==> config.mk <==
export PLATFORM = asap7
export DESIGN_NAME = matmul_scheduler_flat
export DESIGN_NICKNAME = d
export VERILOG_FILES = /design/src/rtl/matmul_scheduler_if.sv /design/src/rtl/matmul_scheduler.sv /design/src/flat_wrapper.sv
export SDC_FILE = /design/constraint.sdc
export NUM_CORES = 1
export LEC_CHECK = 0
export BUFFER_PORTS_ARGS = -buffer_cell BUFx2_ASAP7_75t_R
export CORE_MARGIN = 1
export CORE_UTILIZATION = 48
export CORNER = WC
export DETAILED_ROUTE_END_ITERATION = 10
export GPL_TIMING_DRIVEN = 0
export PLACE_DENSITY_LB_ADDON = 0.2
export SLEW_MARGIN = 20
export SYNTH_ARGS = -nofsm -noshare
export SYNTH_HDL_FRONTEND = slang
export SYNTH_SLANG_ARGS = --single-unit
==> constraint.sdc <==
# times in ps, capacitances in fF
create_clock -name clk -period 2540 [get_ports clk]
set_input_delay 635 -clock clk [delete_from_list [all_inputs] [get_ports clk]]
set_output_delay 635 -clock clk [all_outputs]
set_load 1 [all_outputs]
==> src/rtl/matmul_scheduler_if.sv <==
// Control and buffer-port bundle for matmul_scheduler: start/status toward the top-level FSM,
// read ports toward the A/B operand buffers and the write port toward the C result buffer.
interface matmul_scheduler_if #(
    parameter int unsigned DATA_W = 8,
    parameter int unsigned ADDR_W = 6
);
    logic              start;
    logic [3:0]        matrix_size;
    logic              a_rd_en;
    logic [ADDR_W-1:0] a_rd_addr;
    logic [DATA_W-1:0] a_rd_data;
    logic              b_rd_en;
    logic [ADDR_W-1:0] b_rd_addr;
    logic [DATA_W-1:0] b_rd_data;
    logic              c_wr_en;
    logic [ADDR_W-1:0] c_wr_addr;
    logic [15:0]       c_wr_data;
    logic              busy;
    logic              done;
    logic              size_err;

    // master: the scheduler itself
    modport master (
        input  start, matrix_size, a_rd_data, b_rd_data,
        output a_rd_en, a_rd_addr, b_rd_en, b_rd_addr,
        output c_wr_en, c_wr_addr, c_wr_data, busy, done, size_err
    );

    // slave: control FSM plus operand/result memories
    modport slave (
        output start, matrix_size, a_rd_data, b_rd_data,
        input  a_rd_en, a_rd_addr, b_rd_en, b_rd_addr,
        input  c_wr_en, c_wr_addr, c_wr_data, busy, done, size_err
    );
endinterface

==> src/rtl/matmul_scheduler.sv <==
// Walks (i, j, k) for an N x N product, issuing A/B reads and C writes on a fixed schedule.
// Optional MATMUL_SATURATE_EN clamps C elements to 16'hFFFF instead of wrapping.
module matmul_scheduler #(
    parameter int unsigned MAX_N  = 8,
    parameter int unsigned DATA_W = 8,
    parameter int unsigned ACC_W  = 20,
    parameter int unsigned ADDR_W = 6
) (
    input logic clk,
    input logic rst,
    matmul_scheduler_if.master bus
);
    localparam int unsigned PROD_W = 2 * DATA_W;

    typedef enum logic [2:0] {StIdle, StFetch, StAcc, StWrite, StDone, StErr} state_e;

    state_e            state_q, state_d;
    logic [3:0]        n_q, i_q, j_q, k_q;
    logic [ACC_W-1:0]  acc_q;
    logic [ADDR_W-1:0] c_addr_q;
    logic [15:0]       c_data_q;

    logic              size_ok, last_i, last_j, last_k;
    logic [PROD_W-1:0] prod;
    logic [ADDR_W-1:0] c_addr_cur;
    logic [15:0]       c_res;

    assign size_ok    = (bus.matrix_size != 4'd0) && (bus.matrix_size <= 4'(MAX_N));
    assign last_i     = (i_q == n_q - 4'd1);
    assign last_j     = (j_q == n_q - 4'd1);
    assign last_k     = (k_q == n_q - 4'd1);
    assign prod       = PROD_W'(bus.a_rd_data) * PROD_W'(bus.b_rd_data);
    assign c_addr_cur = ADDR_W'(i_q) * ADDR_W'(n_q) + ADDR_W'(j_q);

`ifdef MATMUL_SATURATE_EN
    assign c_res = (acc_q > ACC_W'(16'hFFFF)) ? 16'hFFFF : acc_q[15:0];
`else
    logic unused_acc_hi;
    assign unused_acc_hi = ^acc_q[ACC_W-1:16];
    assign c_res         = acc_q[15:0];
`endif

    always_ff @(posedge clk) begin
        if (rst) begin
            state_q <= StIdle;
        end else begin
            state_q <= state_d;
        end
    end

    always_comb begin
        state_d = state_q;
        unique case (state_q)
            StIdle:  if (bus.start) state_d = size_ok ? StFetch : StErr;
            StFetch: if (last_k) state_d = StAcc;
            StAcc:   state_d = StWrite;
            StWrite: state_d = (last_i && last_j) ? StDone : StFetch;
            StDone:  state_d = StIdle;
            StErr:   state_d = StIdle;
            default: state_d = StIdle;
        endcase
    end

    always_comb begin
        bus.a_rd_en   = 1'b0;
        bus.b_rd_en   = 1'b0;
        bus.a_rd_addr = '0;
        bus.b_rd_addr = '0;
        bus.c_wr_en   = 1'b0;
        bus.c_wr_addr = c_addr_q;
        bus.c_wr_data = c_data_q;
        bus.busy      = 1'b0;
        bus.done      = 1'b0;
        bus.size_err  = 1'b0;
        unique case (state_q)
            StFetch: begin
                bus.a_rd_en   = 1'b1;
                bus.b_rd_en   = 1'b1;
                bus.a_rd_addr = ADDR_W'(i_q) * ADDR_W'(n_q) + ADDR_W'(k_q);
                bus.b_rd_addr = ADDR_W'(k_q) * ADDR_W'(n_q) + ADDR_W'(j_q);
                bus.busy      = 1'b1;
            end
            StAcc:   bus.busy = 1'b1;
            StWrite: begin
                bus.c_wr_en   = 1'b1;
                bus.c_wr_addr = c_addr_cur;
                bus.c_wr_data = c_res;
                bus.busy      = 1'b1;
            end
            StDone: begin
                bus.done = 1'b1;
                bus.busy = 1'b1;
            end
            StErr:   bus.size_err = 1'b1;
            default: ;
        endcase
    end

    // Each FETCH cycle folds in the product of the previous cycle's reads; ACC folds the last one.
    always_ff @(posedge clk) begin
        if (rst) begin
            n_q      <= '0;
            i_q      <= '0;
            j_q      <= '0;
            k_q      <= '0;
            acc_q    <= '0;
            c_addr_q <= '0;
            c_data_q <= '0;
        end else begin
            unique case (state_q)
                StIdle: begin
                    if (bus.start && size_ok) begin
                        n_q <= bus.matrix_size;
                        i_q <= '0;
                        j_q <= '0;
                        k_q <= '0;
                    end
                end
                StFetch: begin
                    acc_q <= (k_q == 4'd0) ? '0 : acc_q + ACC_W'(prod);
                    k_q   <= last_k ? 4'd0 : k_q + 4'd1;
                end
                StAcc: acc_q <= acc_q + ACC_W'(prod);
                StWrite: begin
                    c_addr_q <= c_addr_cur;
                    c_data_q <= c_res;
                    if (last_j) begin
                        j_q <= '0;
                        i_q <= last_i ? 4'd0 : i_q + 4'd1;
                    end else begin
                        j_q <= j_q + 4'd1;
                    end
                end
                default: ;
            endcase
        end
    end
endmodule

==> src/flat_wrapper.sv <==
// flat-port wrapper written by rule: the top's interface ports become plain ports
module matmul_scheduler_flat 
#(
    parameter int unsigned MAX_N  = 8,
    parameter int unsigned DATA_W = 8,
    parameter int unsigned ACC_W  = 20,
    parameter int unsigned ADDR_W = 6
)
  (clk, rst, bus_start, bus_matrix_size, bus_a_rd_data, bus_b_rd_data, bus_a_rd_en, bus_a_rd_addr, bus_b_rd_en, bus_b_rd_addr, bus_c_wr_en, bus_c_wr_addr, bus_c_wr_data, bus_busy, bus_done, bus_size_err);
  matmul_scheduler_if #(.DATA_W(DATA_W), .ADDR_W(ADDR_W)) bus_i ();
  input logic clk;
  input logic rst;
  input wire logic [$bits(bus_i.start)-1:0] bus_start;
  input wire logic [$bits(bus_i.matrix_size)-1:0] bus_matrix_size;
  input wire logic [$bits(bus_i.a_rd_data)-1:0] bus_a_rd_data;
  input wire logic [$bits(bus_i.b_rd_data)-1:0] bus_b_rd_data;
  output wire logic [$bits(bus_i.a_rd_en)-1:0] bus_a_rd_en;
  output wire logic [$bits(bus_i.a_rd_addr)-1:0] bus_a_rd_addr;
  output wire logic [$bits(bus_i.b_rd_en)-1:0] bus_b_rd_en;
  output wire logic [$bits(bus_i.b_rd_addr)-1:0] bus_b_rd_addr;
  output wire logic [$bits(bus_i.c_wr_en)-1:0] bus_c_wr_en;
  output wire logic [$bits(bus_i.c_wr_addr)-1:0] bus_c_wr_addr;
  output wire logic [$bits(bus_i.c_wr_data)-1:0] bus_c_wr_data;
  output wire logic [$bits(bus_i.busy)-1:0] bus_busy;
  output wire logic [$bits(bus_i.done)-1:0] bus_done;
  output wire logic [$bits(bus_i.size_err)-1:0] bus_size_err;
  assign bus_i.start = bus_start;
  assign bus_i.matrix_size = bus_matrix_size;
  assign bus_i.a_rd_data = bus_a_rd_data;
  assign bus_i.b_rd_data = bus_b_rd_data;
  assign bus_a_rd_en = bus_i.a_rd_en;
  assign bus_a_rd_addr = bus_i.a_rd_addr;
  assign bus_b_rd_en = bus_i.b_rd_en;
  assign bus_b_rd_addr = bus_i.b_rd_addr;
  assign bus_c_wr_en = bus_i.c_wr_en;
  assign bus_c_wr_addr = bus_i.c_wr_addr;
  assign bus_c_wr_data = bus_i.c_wr_data;
  assign bus_busy = bus_i.busy;
  assign bus_done = bus_i.done;
  assign bus_size_err = bus_i.size_err;
  matmul_scheduler #(.MAX_N(MAX_N), .DATA_W(DATA_W), .ACC_W(ACC_W), .ADDR_W(ADDR_W)) u_core (.clk(clk), .rst(rst), .bus(bus_i));
endmodule
# Yosys cells after proc, flatten, opt, wreduce, memory -nomap -nowiden

Cells that the tools add are included.

Equal/unequal tests: 12
Multiplexer cells: 24
$add $sub $neg: 8
Multipliers: 3
$lt $le $gt $ge: 1
Reductions and logical operators: 15

Operators with widths:

| operator                                      | number |
|---|---|
| case mux 20 bit (2 select lines)              | 1 |
| case mux 4 bit (2 select lines)               | 3 |
| adder 20 x 16 -> 20 bit                       | 1 |
| two-way mux 20 bit                            | 1 |
| two-way mux 4 bit                             | 5 |
| adder 6 x 4 -> 6 bit                          | 3 |
| two-way mux 6 bit                             | 3 |
| multiplier 8 x 8 -> 16 bit                    | 1 |
| two-way mux 16 bit                            | 1 |
| adder 4 x 1 -> 4 bit, second input constant   | 3 |
| == test 4 bit                                 | 3 |
| multiplier 4 x 4 -> 6 bit                     | 2 |
| two-way mux 3 bit                             | 4 |
| case mux 3 bit (4 select lines)               | 1 |
| AND reduction 2 bit                           | 4 |
| == test 3 x 2 -> 1 bit, second input constant | 2 |
| == test 3 bit, second input constant          | 2 |
| != test 2 x 1 -> 1 bit, second input constant | 3 |
| nonzero test 2 bit                            | 3 |
| two-way mux 1 bit                             | 5 |
| <= comparator 4 bit, second input constant    | 1 |
| logical NOT 4 bit                             | 1 |
| nonzero test 4 bit                            | 1 |
| OR reduction 4 bit                            | 1 |
| 6 further kinds                               | 8 |

Input port bits: 23
Output and inout port bits: 40
Bits in registers: 61

# Logic depth before layout (Yosys ltp)

Gate-level depths: netlist of run 1.

Depth in word-level cells: 5
Depth in mapped cells: 17

# Least setup slack after synthesis of run 1

OpenSTA, ideal clock, no wires.

Path kind: input to register
From: in bus_b_rd_data[1]
To: reg u_core.acc_q[12]
Arrival time: 1,425.9 ps
Required time: 2,510.2 ps
Cell stages on the path: 17
Slack: 1,084.3 ps
Setup time: 29.8 ps
Path through: BUFx2 -> AND2x2 -> XNOR2x2 -> XNOR2x2 -> FAx1 -> INVx1 -> FAx1 -> INVx1 -> FAx1 -> OR2x2 -> MAJx2 -> MAJx2 -> MAJx2 -> OA21x2 -> MAJx2 -> XNOR2x1 -> OAI22x1

Cells in the longest elaborated chain, start to end: 4

Ends and longest elaborated chain:

| item                               | RTL line                                         | source |
|---|---|---|
| start: declaration                 | flat_wrapper.sv:16                               | `input wire logic [$bits(bus_i.b_rd_data)-1:0] bus_b_rd_data;` |
| multiplier 8 x 8 -> 16 bit *       | matmul_scheduler.sv:32                           | `assign prod = PROD_W'(bus.a_rd_data) * PROD_W'(bus.b_rd_data);` |
| adder 20 x 16 -> 20 bit *          | matmul_scheduler.sv:120, matmul_scheduler.sv:123 |  |
| two-way mux 20 bit                 | matmul_scheduler.sv:120                          | `acc_q <= (k_q == 4'd0) ? '0 : acc_q + ACC_W'(prod);` |
| case mux 20 bit (2 select lines) * | matmul_scheduler.sv:110                          | `unique case (state_q)` |
| end signal: assignment             | matmul_scheduler.sv:120                          |  |
| end signal: assignment             | matmul_scheduler.sv:123                          | `StAcc: acc_q <= acc_q + ACC_W'(prod);` |
| end: declaration                   | matmul_scheduler.sv:19                           | `logic [ACC_W-1:0] acc_q;` |

Mark *: on every way between the ends. The rest lies on a longest branch, timed or not.
A chain may end at the register's enable or synchronous reset.

# Worst setup path after layout of run 1

From: reg u_core.k_q[1]
To: out bus_b_rd_addr[5]

Cells in the longest elaborated chain, start to end: 3

Ends and longest elaborated chain:

| item                      | RTL line                | source |
|---|---|---|
| start: declaration        | matmul_scheduler.sv:18  | `logic [3:0] n_q, i_q, j_q, k_q;` |
| start signal: assignment  | matmul_scheduler.sv:121 | `k_q <= last_k ? 4'd0 : k_q + 4'd1;` |
| multiplier 4 x 4 -> 6 bit | matmul_scheduler.sv:80  | `bus.b_rd_addr = ADDR_W'(k_q) * ADDR_W'(n_q) + ADDR_W'(j_q);` |
| adder 6 x 4 -> 6 bit      | matmul_scheduler.sv:80  |  |
| two-way mux 6 bit         | matmul_scheduler.sv:75  | `unique case (state_q)` |
| end: declaration          | flat_wrapper.sv:20      | `output wire logic [$bits(bus_i.b_rd_addr)-1:0] bus_b_rd_addr;` |

Every way passes these cells.

==> results of run 1 <==
==> area by class of cell <==
cell class,instances,area (um2)
fillers,1050,89.4
multi-input cells,552,66.6
flip-flops and latches,57,16.6
inverters,104,4.56
plain buffers,51,4.40
repair buffers,47,3.43
well taps,102,2.97
clock buffers,13,2.11
clock inverters,3,0.277
==> routing by layer <==
metal,vias to the layer above,GRT usage
M5,0,0.0144
M4,49,0.0235
M3,273,0.172
M1,2347,-
M6,0,0
M2,3530,0.211
M7,-,0
==> path summary, 6_finish.rpt <==
path / start / end / slack, ps / depth (start not counted)
worst max-delay path: u_core.k_q[1] / bus_b_rd_addr[5] / 940 / 14
worst min-delay path: u_core.acc_q[8] / u_core.acc_q[8] / 77 / 1
worst max register to register: u_core.acc_q[6] / u_core.acc_q[10] / 1613 / 14
worst min register to register: u_core.acc_q[8] / u_core.acc_q[8] / 77 / 1
==> worst max-delay path, stage by stage (launching register included) <==
cell and delay, ps:
DFFHQNx1_ASAP7_75t_R 112, BUFx2_ASAP7_75t_R 71, OR2x2_ASAP7_75t_R 51, XOR2x2_ASAP7_75t_R 51, XNOR2x2_ASAP7_75t_R 55, FAx1_ASAP7_75t_R 87
FAx1_ASAP7_75t_R 115, FAx1_ASAP7_75t_R 55, INVx1_ASAP7_75t_R 30, FAx1_ASAP7_75t_R 39, XOR2x2_ASAP7_75t_R 52, XNOR2x2_ASAP7_75t_R 45
XNOR2x2_ASAP7_75t_R 52, AND2x2_ASAP7_75t_R 29, BUFx2_ASAP7_75t_R 29
==> where the power goes <==
group          switching [mW]  leakage, nW  internal [mW]
Clock                 0.00862         45.4         0.0135
Sequential            0.00166          145         0.0241
Combinational          0.0379         1170         0.0396
Total                  0.0482         1360         0.0772
==> cell families (layout without fill, tap and decap cells) <==
| family | after synthesis | count (layout) | share of synthesized area |
|---|---|---|---|
| compound gates | 108 | 108 | 0.134 |
| xor+xnor | 93 | 93 | 0.164 |
| fa+ha+maj | 81 | 81 | 0.164 |
| buf+inv | 155 | 218 | 0.0973 |
| flops | 57 | 57 | 0.180 |
| simple gates | 270 | 270 | 0.261 |
==> layout by cell type (no fill, tap or decap), types with 6 or more instances in the layout <==
cell type / n
AND2x2_ASAP7_75t_R: 110
INVx1_ASAP7_75t_R: 103
BUFx2_ASAP7_75t_R: 83
FAx1_ASAP7_75t_R: 61
DFFHQNx1_ASAP7_75t_R: 57
XNOR2x2_ASAP7_75t_R: 46
NOR2x1_ASAP7_75t_R: 45
NAND2x1_ASAP7_75t_R: 43
XOR2x2_ASAP7_75t_R: 34
OA21x2_ASAP7_75t_R: 32
OR3x1_ASAP7_75t_R: 22
MAJx2_ASAP7_75t_R: 20
AO21x1_ASAP7_75t_R: 20
OR2x2_ASAP7_75t_R: 19
AOI21x1_ASAP7_75t_R: 18
AND3x1_ASAP7_75t_R: 17
OAI22x1_ASAP7_75t_R: 15
XNOR2x1_ASAP7_75t_R: 10
BUFx4_ASAP7_75t_R: 9
BUFx3_ASAP7_75t_R: 7
OR4x1_ASAP7_75t_R: 6
==> metrics by stage <==
stage / hold WS [ps] / util / power [mW] / instance area, um2 / setup slack, ps
2_1_floorplan: 74.4 / - / 0.0977 / 92.2 / 1084
3_3_place_gp: 76.6 / 0.518 / 0.105 / 98.6 / 1031
3_5_place_dp: 76.6 / 0.518 / 0.105 / 98.6 / 1001
4_1_cts: 76.9 / 0.530 / 0.127 / 101 / 939
5_1_grt: 80.3 / 0.530 / 0.131 / 101 / 903
6_report: 77.2 / 0.530 / 0.127 / 101 / 940
==> sequential cells by signal, summed over array words and instances, names as in the netlist <==
register / count
u_core.c_data_q: 16
u_core.n_q: 4
u_core.i_q: 4
u_core.state_q: 3
u_core.k_q: 4
u_core.c_addr_q: 6
u_core.acc_q: 16
u_core.j_q: 4
==> cells in the mapped netlist, types with 17 or more instances <==
master / instances / area (um2)
OR3x1_ASAP7_75t_R: 22 / 1.92
OR2x2_ASAP7_75t_R: 19 / 1.66
INVx1_ASAP7_75t_R: 103 / 4.51
DFFHQNx1_ASAP7_75t_R: 57 / 16.6
AO21x1_ASAP7_75t_R: 20 / 1.75
XNOR2x2_ASAP7_75t_R: 46 / 7.38
OA21x2_ASAP7_75t_R: 32 / 3.27
MAJx2_ASAP7_75t_R: 20 / 2.62
BUFx2_ASAP7_75t_R: 36 / 2.62
AND2x2_ASAP7_75t_R: 110 / 9.62
FAx1_ASAP7_75t_R: 61 / 12.5
XOR2x2_ASAP7_75t_R: 34 / 5.45
AND3x1_ASAP7_75t_R: 17 / 1.49
NOR2x1_ASAP7_75t_R: 45 / 3.94
NAND2x1_ASAP7_75t_R: 43 / 3.76
AOI21x1_ASAP7_75t_R: 18 / 2.10
==> run summary, run 1 <==
Post-CTS Repair Setup Buffers: 0
Number of buffers on the longest clock path: 2
Power density over the cells: 1250 nW/um2
Maximum fanout count along the critical path: 10
Net count after synthesis: 848
Fraction of final layout cells sized beyond drive strength 1: 0.470
Clock Pin Slew Worst Setup and Hold Paths: 33 ps
Cell count after synthesis: 764
Number of antenna repair diodes: 0
Remaining Overflow, GRT: 0
First-pass GRT wire length: 2.84 mm
Antenna viol nets, final: 0
Worst vdd rail ir drop: 453 uV
Routed WL: 1.71 mm
Last weighted congestion value of the routability-driven placer: 0.549
Clock insertion delay at the later pin of the skew report: 91 ps
Vias after detailed routing: 6,199
Die footprint: 251 um2
Number of design-rule violations left by the first detailed-router iteration: 92
Ratio of routed vias to standard cells: 6.67
Type of origin of the critical path: flop
DRC: 0
Synth-to-Final Area Change: 9.54%
CTS HTree Levels: 3
Sum of M3 wire segment lengths after detailed routing: 837 um
Top-level port count: 63
Effective utilization at floorplan: 0.484
Hold/Removal Path Class: flop to flop
CTS Hold Bufs: 0
Seq cells post-synth: 57
Worst-case headroom to the max-slew limit: 0.392
Count of input and output buffers: 47
Via count of the first global-routing pass: 6,124
Area of the core region: 190 um2
Minimum clock period after layout: 1600 ps
M4 wire length: 116 um
Unique cell type count in the Yosys netlist: 38
Setup_tns: 0 ps
Post-synthesis instance area: 92.2 um2
Routed wire per std cell: 1.84 um
Root Driver: BUFx4_ASAP7_75t_R
Length of the first detailed-routing pass in iterations: 4
Layout net count: 906
Type of destination of the critical path: primary output
Commonest register cell after synthesis: DFFHQNx1_ASAP7_75t_R
Crit Path Class: flop to primary output
Total clock buffers created by CTS: 9
Share of the yosys chip area belonging to registers: 0.180
Final-report max-slew violation count: 0
Data arrival time at the worst-slack endpoint: 965 ps
Total placed cells including tap cells: 913
Final clock skew: 6.84 ps
Count of synthesis-stage warnings from yosys: 1
FFs w/ async S/R, synth: 0
Maximum frequency from static timing analysis: 625 MHz
All-Layer GR Usage: 0.0866
Wire length the detailed router placed on M2: 711 um
Data required time at the worst endpoint: 1905 ps
Setup-violating endpoint count in the final report: 0
DPL Wire Length: 1.43 mm
Pin count of the biggest net entering global routing: 12
Share of the clock period used by the worst path after layout: 0.630
Top sig layer: M5
Mean post-synth cell area: 0.121 um2
Final cell count without fillers: 929
Cells resized by post-CTS repair: 0
Core Rows: 51
Horizontal die dimension: 15.9 um
Outcome: complete, no violations
Clk sink count: 57
Clock tree from TritonCTS: built
RSZ-0062 raised after global routing: no
Final number of hold-violating endpoints: 0
Worst-margin pin slew: 195 ps
Number of maximum-capacitance violations: 0
Static Leak: 1360 nW
Die span in y: 15.9 um
Power figures use the tool's default switching activity.
==> inputs of run 2 (changes only) <==
clock period = 1330 ps   (was 2540 ps; I/O delays follow)
==> run 2 against run 1 <==
Effect of this change: flip-flop and latch count is the same; global-route usage is the same; critical path depth is 4 higher; die area stayed put; setup slack got worse by 900 ps; via count shrank 0.85%; routed wire length shrank 0.53%; design area is essentially flat; sequential power increased by 90%; power grew 90%; utilization barely moved; clock power is 90% higher.
==> run summary, run 2 (synthesis results as in run 1) <==
Effective utilization at floorplan: 0.484 (unchanged)
Maximum fanout count along the critical path: 10 (unchanged)
Fill count: 1,053 (+0.29%)
Final worst-path setup slack: 38.7 ps (-901 ps)
Final-report max-slew violation count: 0 (unchanged)
Die footprint: 251 um2 (unchanged)
RSZ-0062 raised after global routing: no
Area of the core region: 190 um2 (unchanged)
All-Layer GR Usage: 0.0866 (unchanged)
Number of buffers on the longest clock path: 2 (unchanged)
Ratio of routed vias to standard cells: 6.62 (-0.85%)
Total placed cells including tap cells: 913 (unchanged)
Cells resized by post-CTS repair: 0 (unchanged)
Worst setup slack before clock tree synthesis: 93.9 ps (-907 ps)
Via count of the first global-routing pass: 6,124 (unchanged)
Slowest stage cell on the critical path: DFFHQNx1_ASAP7_75t_R
Post-CTS Repair Setup Buffers: 0 (unchanged)
Worst vdd rail ir drop: 864 uV (+91%)
Layout net count: 906 (unchanged)
Synth-to-Final Area Change: 9.52% (about the same)
Type of origin of the critical path: flop
Crit Path Class: flop to primary output
Commonest cells after routing, fill and taps aside: 110 x AND2x2_ASAP7_75t_R, 103 x INVx1_ASAP7_75t_R, 84 x BUFx2_ASAP7_75t_R
Most common library cell in the layout ignoring fill and taps: AND2x2_ASAP7_75t_R
Destination of the worst register-to-register timing path: u_core.acc_q[10]
Antenna viol nets, final: 0 (unchanged)
Setup_tns: 0 ps (unchanged)
Vias after detailed routing: 6,146 (-0.85%)
Slack of the worst reg-to-reg path: 401 ps (-1211 ps)
Share of the clock period used by the worst path after layout: 0.971
Clock Pin Slew Worst Setup and Hold Paths: 33 ps (about the same)
Number of cells on the critical path: 18 (+4)
Hold/Removal Path Class: flop to flop
Beginning of the worst register-to-register path: u_core.acc_q[6]
CTS HTree Levels: 3 (unchanged)
Power density over the cells: 2380 nW/um2 (+90%)
Final cell count without fillers: 929 (unchanged)
Top cell by count, worst path: FAx1_ASAP7_75t_R
Outcome: complete, no violations
Worst hold stages: 1 (unchanged)
Number of design-rule violations left by the first detailed-router iteration: 94 (+2.2%)
Routed wire per std cell: 1.83 um (-0.53%)
Count of input and output buffers: 47 (unchanged)
Type of destination of the critical path: primary output
Delay contributed by the slowest stage of the critical path: 113 ps (-2 ps)
Remaining Overflow, GRT: 0 (unchanged)
Clock insertion delay at the later pin of the skew report: 91 ps (about the same)
Root Driver: BUFx4_ASAP7_75t_R
Worst R2R Path Depth: 14 (unchanged)
Data required time at the worst endpoint: 998 ps (-907 ps)
Crit path cell chain: BUFx6f -> BUFx2 -> NOR2x1 -> XNOR2x2 -> OR3x1 -> AND2x2 -> FAx1 -> INVx1 -> FAx1 -> INVx1 -> FAx1 -> INVx1 -> FAx1 -> XOR2x2 -> XNOR2x2 -> XNOR2x2 -> AND2x2 -> BUFx2
Static Leak: 1360 nW (about the same)
Last weighted congestion value of the routability-driven placer: 0.549 (unchanged)
Horizontal die dimension: 15.9 um (unchanged)
Length of the first detailed-routing pass in iterations: 4 (unchanged)
DRC: 0 (unchanged)
Clock tree from TritonCTS: built
Final clock skew: 6.70 ps (-0.142 ps)
DPL Wire Length: 1.43 mm (unchanged)
CTS Hold Bufs: 0 (unchanged)
Total clock buffers created by CTS: 9 (unchanged)
Min Hold Slack: 77.2 ps (+0.00380 ps)
Worst-case headroom to the max-slew limit: 0.389 (-0.00235)
Worst-margin pin slew: 195 ps (+0.753 ps)
Fraction of final layout cells sized beyond drive strength 1: 0.470 (unchanged)
Minimum clock period after layout: 1291 ps
Pin count of the biggest net entering global routing: 12 (unchanged)
Hold Startpoint: u_core.acc_q[8]
Final number of hold-violating endpoints: 0 (unchanged)
Maximum frequency from static timing analysis: 774 MHz
Clk sink count: 57 (unchanged)
Top-level port count: 63 (unchanged)
Routed WL: 1.70 mm (-0.53%)
Hold Crit Endpoint: u_core.acc_q[8]
Largest delay contributor family on the critical path: buffers and inverters
Core Rows: 51 (unchanged)
Data arrival time at the worst-slack endpoint: 959 ps (-6 ps)
Setup-violating endpoint count in the final report: 0 (unchanged)
Registers with the most flip-flops: u_core.acc_q x16, u_core.c_data_q x16, u_core.c_addr_q x6
Number of maximum-capacitance violations: 0 (unchanged)
Number of antenna repair diodes: 0 (unchanged)
Die span in y: 15.9 um (unchanged)
First-pass GRT wire length: 2.84 mm (unchanged)
Buf/Inv on CP: 6 (+3)
==> run 2: cell types whose count changed in the layout (fill, tap and decap cells not counted) <==
cell	before	now
BUFx2_ASAP7_75t_R	83	84
BUFx3_ASAP7_75t_R	7	6
==> run 2: layer usage <==
metal,part of all wire,track usage,wire length (um)
M2,0.41,0.211,704
M7,0,0,0
M6,0,0,0
M5,0.025,0.0144,43
M3,0.49,0.172,833
M4,0.069,0.0235,117
==> run 2: how the worst max path moves through the flow <==
stage / slack (ps) / endpoint / start
3_5_place_dp: 94 / u_core.acc_q[10] / bus_b_rd_data[0]
3_3_place_gp: 124 / u_core.acc_q[12] / bus_a_rd_data[5]
2_1_floorplan: 177 / u_core.acc_q[12] / bus_b_rd_data[1]
6_report: 39 / bus_b_rd_addr[5] / u_core.n_q[1]
5_1_grt: 0.4 / bus_b_rd_addr[5] / u_core.n_q[1]
4_1_cts: 32 / bus_b_rd_addr[5] / u_core.k_q[1]
==> run 2: worst reg2reg max path, stage by stage (launching register included) <==
cell and delay, ps:
DFFHQNx1_ASAP7_75t_R 106, FAx1_ASAP7_75t_R 115, FAx1_ASAP7_75t_R 82, INVx1_ASAP7_75t_R 34, FAx1_ASAP7_75t_R 69, INVx1_ASAP7_75t_R 30, FAx1_ASAP7_75t_R 150, OR2x2_ASAP7_75t_R 64
MAJx2_ASAP7_75t_R 45, MAJx2_ASAP7_75t_R 45, MAJx2_ASAP7_75t_R 44, OA21x2_ASAP7_75t_R 29, XOR2x2_ASAP7_75t_R 42, OAI22x1_ASAP7_75t_R 20, AND2x2_ASAP7_75t_R 35
==> run 2: final cells by class <==
cell class | count | area, um2 | area share
plain buffers | 50 | 4.32 | 0.0427
repair buffers | 48 | 3.50 | 0.0347
flip-flops and latches | 57 | 16.6 | 0.165
clock inverters | 3 | 0.277 | 0.00274
inverters | 104 | 4.56 | 0.0452
well taps | 102 | 2.97 | 0.0295
multi-input cells | 552 | 66.6 | 0.660
clock buffers | 13 | 2.11 | 0.0209
==> run 2: through the flow <==
| step | utilization | total power [mW] | instance area [um2] |
|---|---|---|---|
| finish | 0.530 | 0.241 | 101 |
| detailed placement | 0.518 | 0.200 | 98.6 |
| global placement | 0.518 | 0.199 | 98.6 |
| floorplan | - | 0.185 | 92.2 |
| global route | 0.530 | 0.250 | 101 |
| CTS | 0.530 | 0.242 | 101 |
==> run 2: report_power, final <==
| group | leakage [nW] | internal (mW) | total [mW] | switching [mW] |
|---|---|---|---|---|
| Clock | 45.4 | 0.0258 | 0.0422 | 0.0164 |
| Combinational | 1170 | 0.0756 | 0.149 | 0.0724 |
| Sequential | 145 | 0.0460 | 0.0492 | 0.00305 |
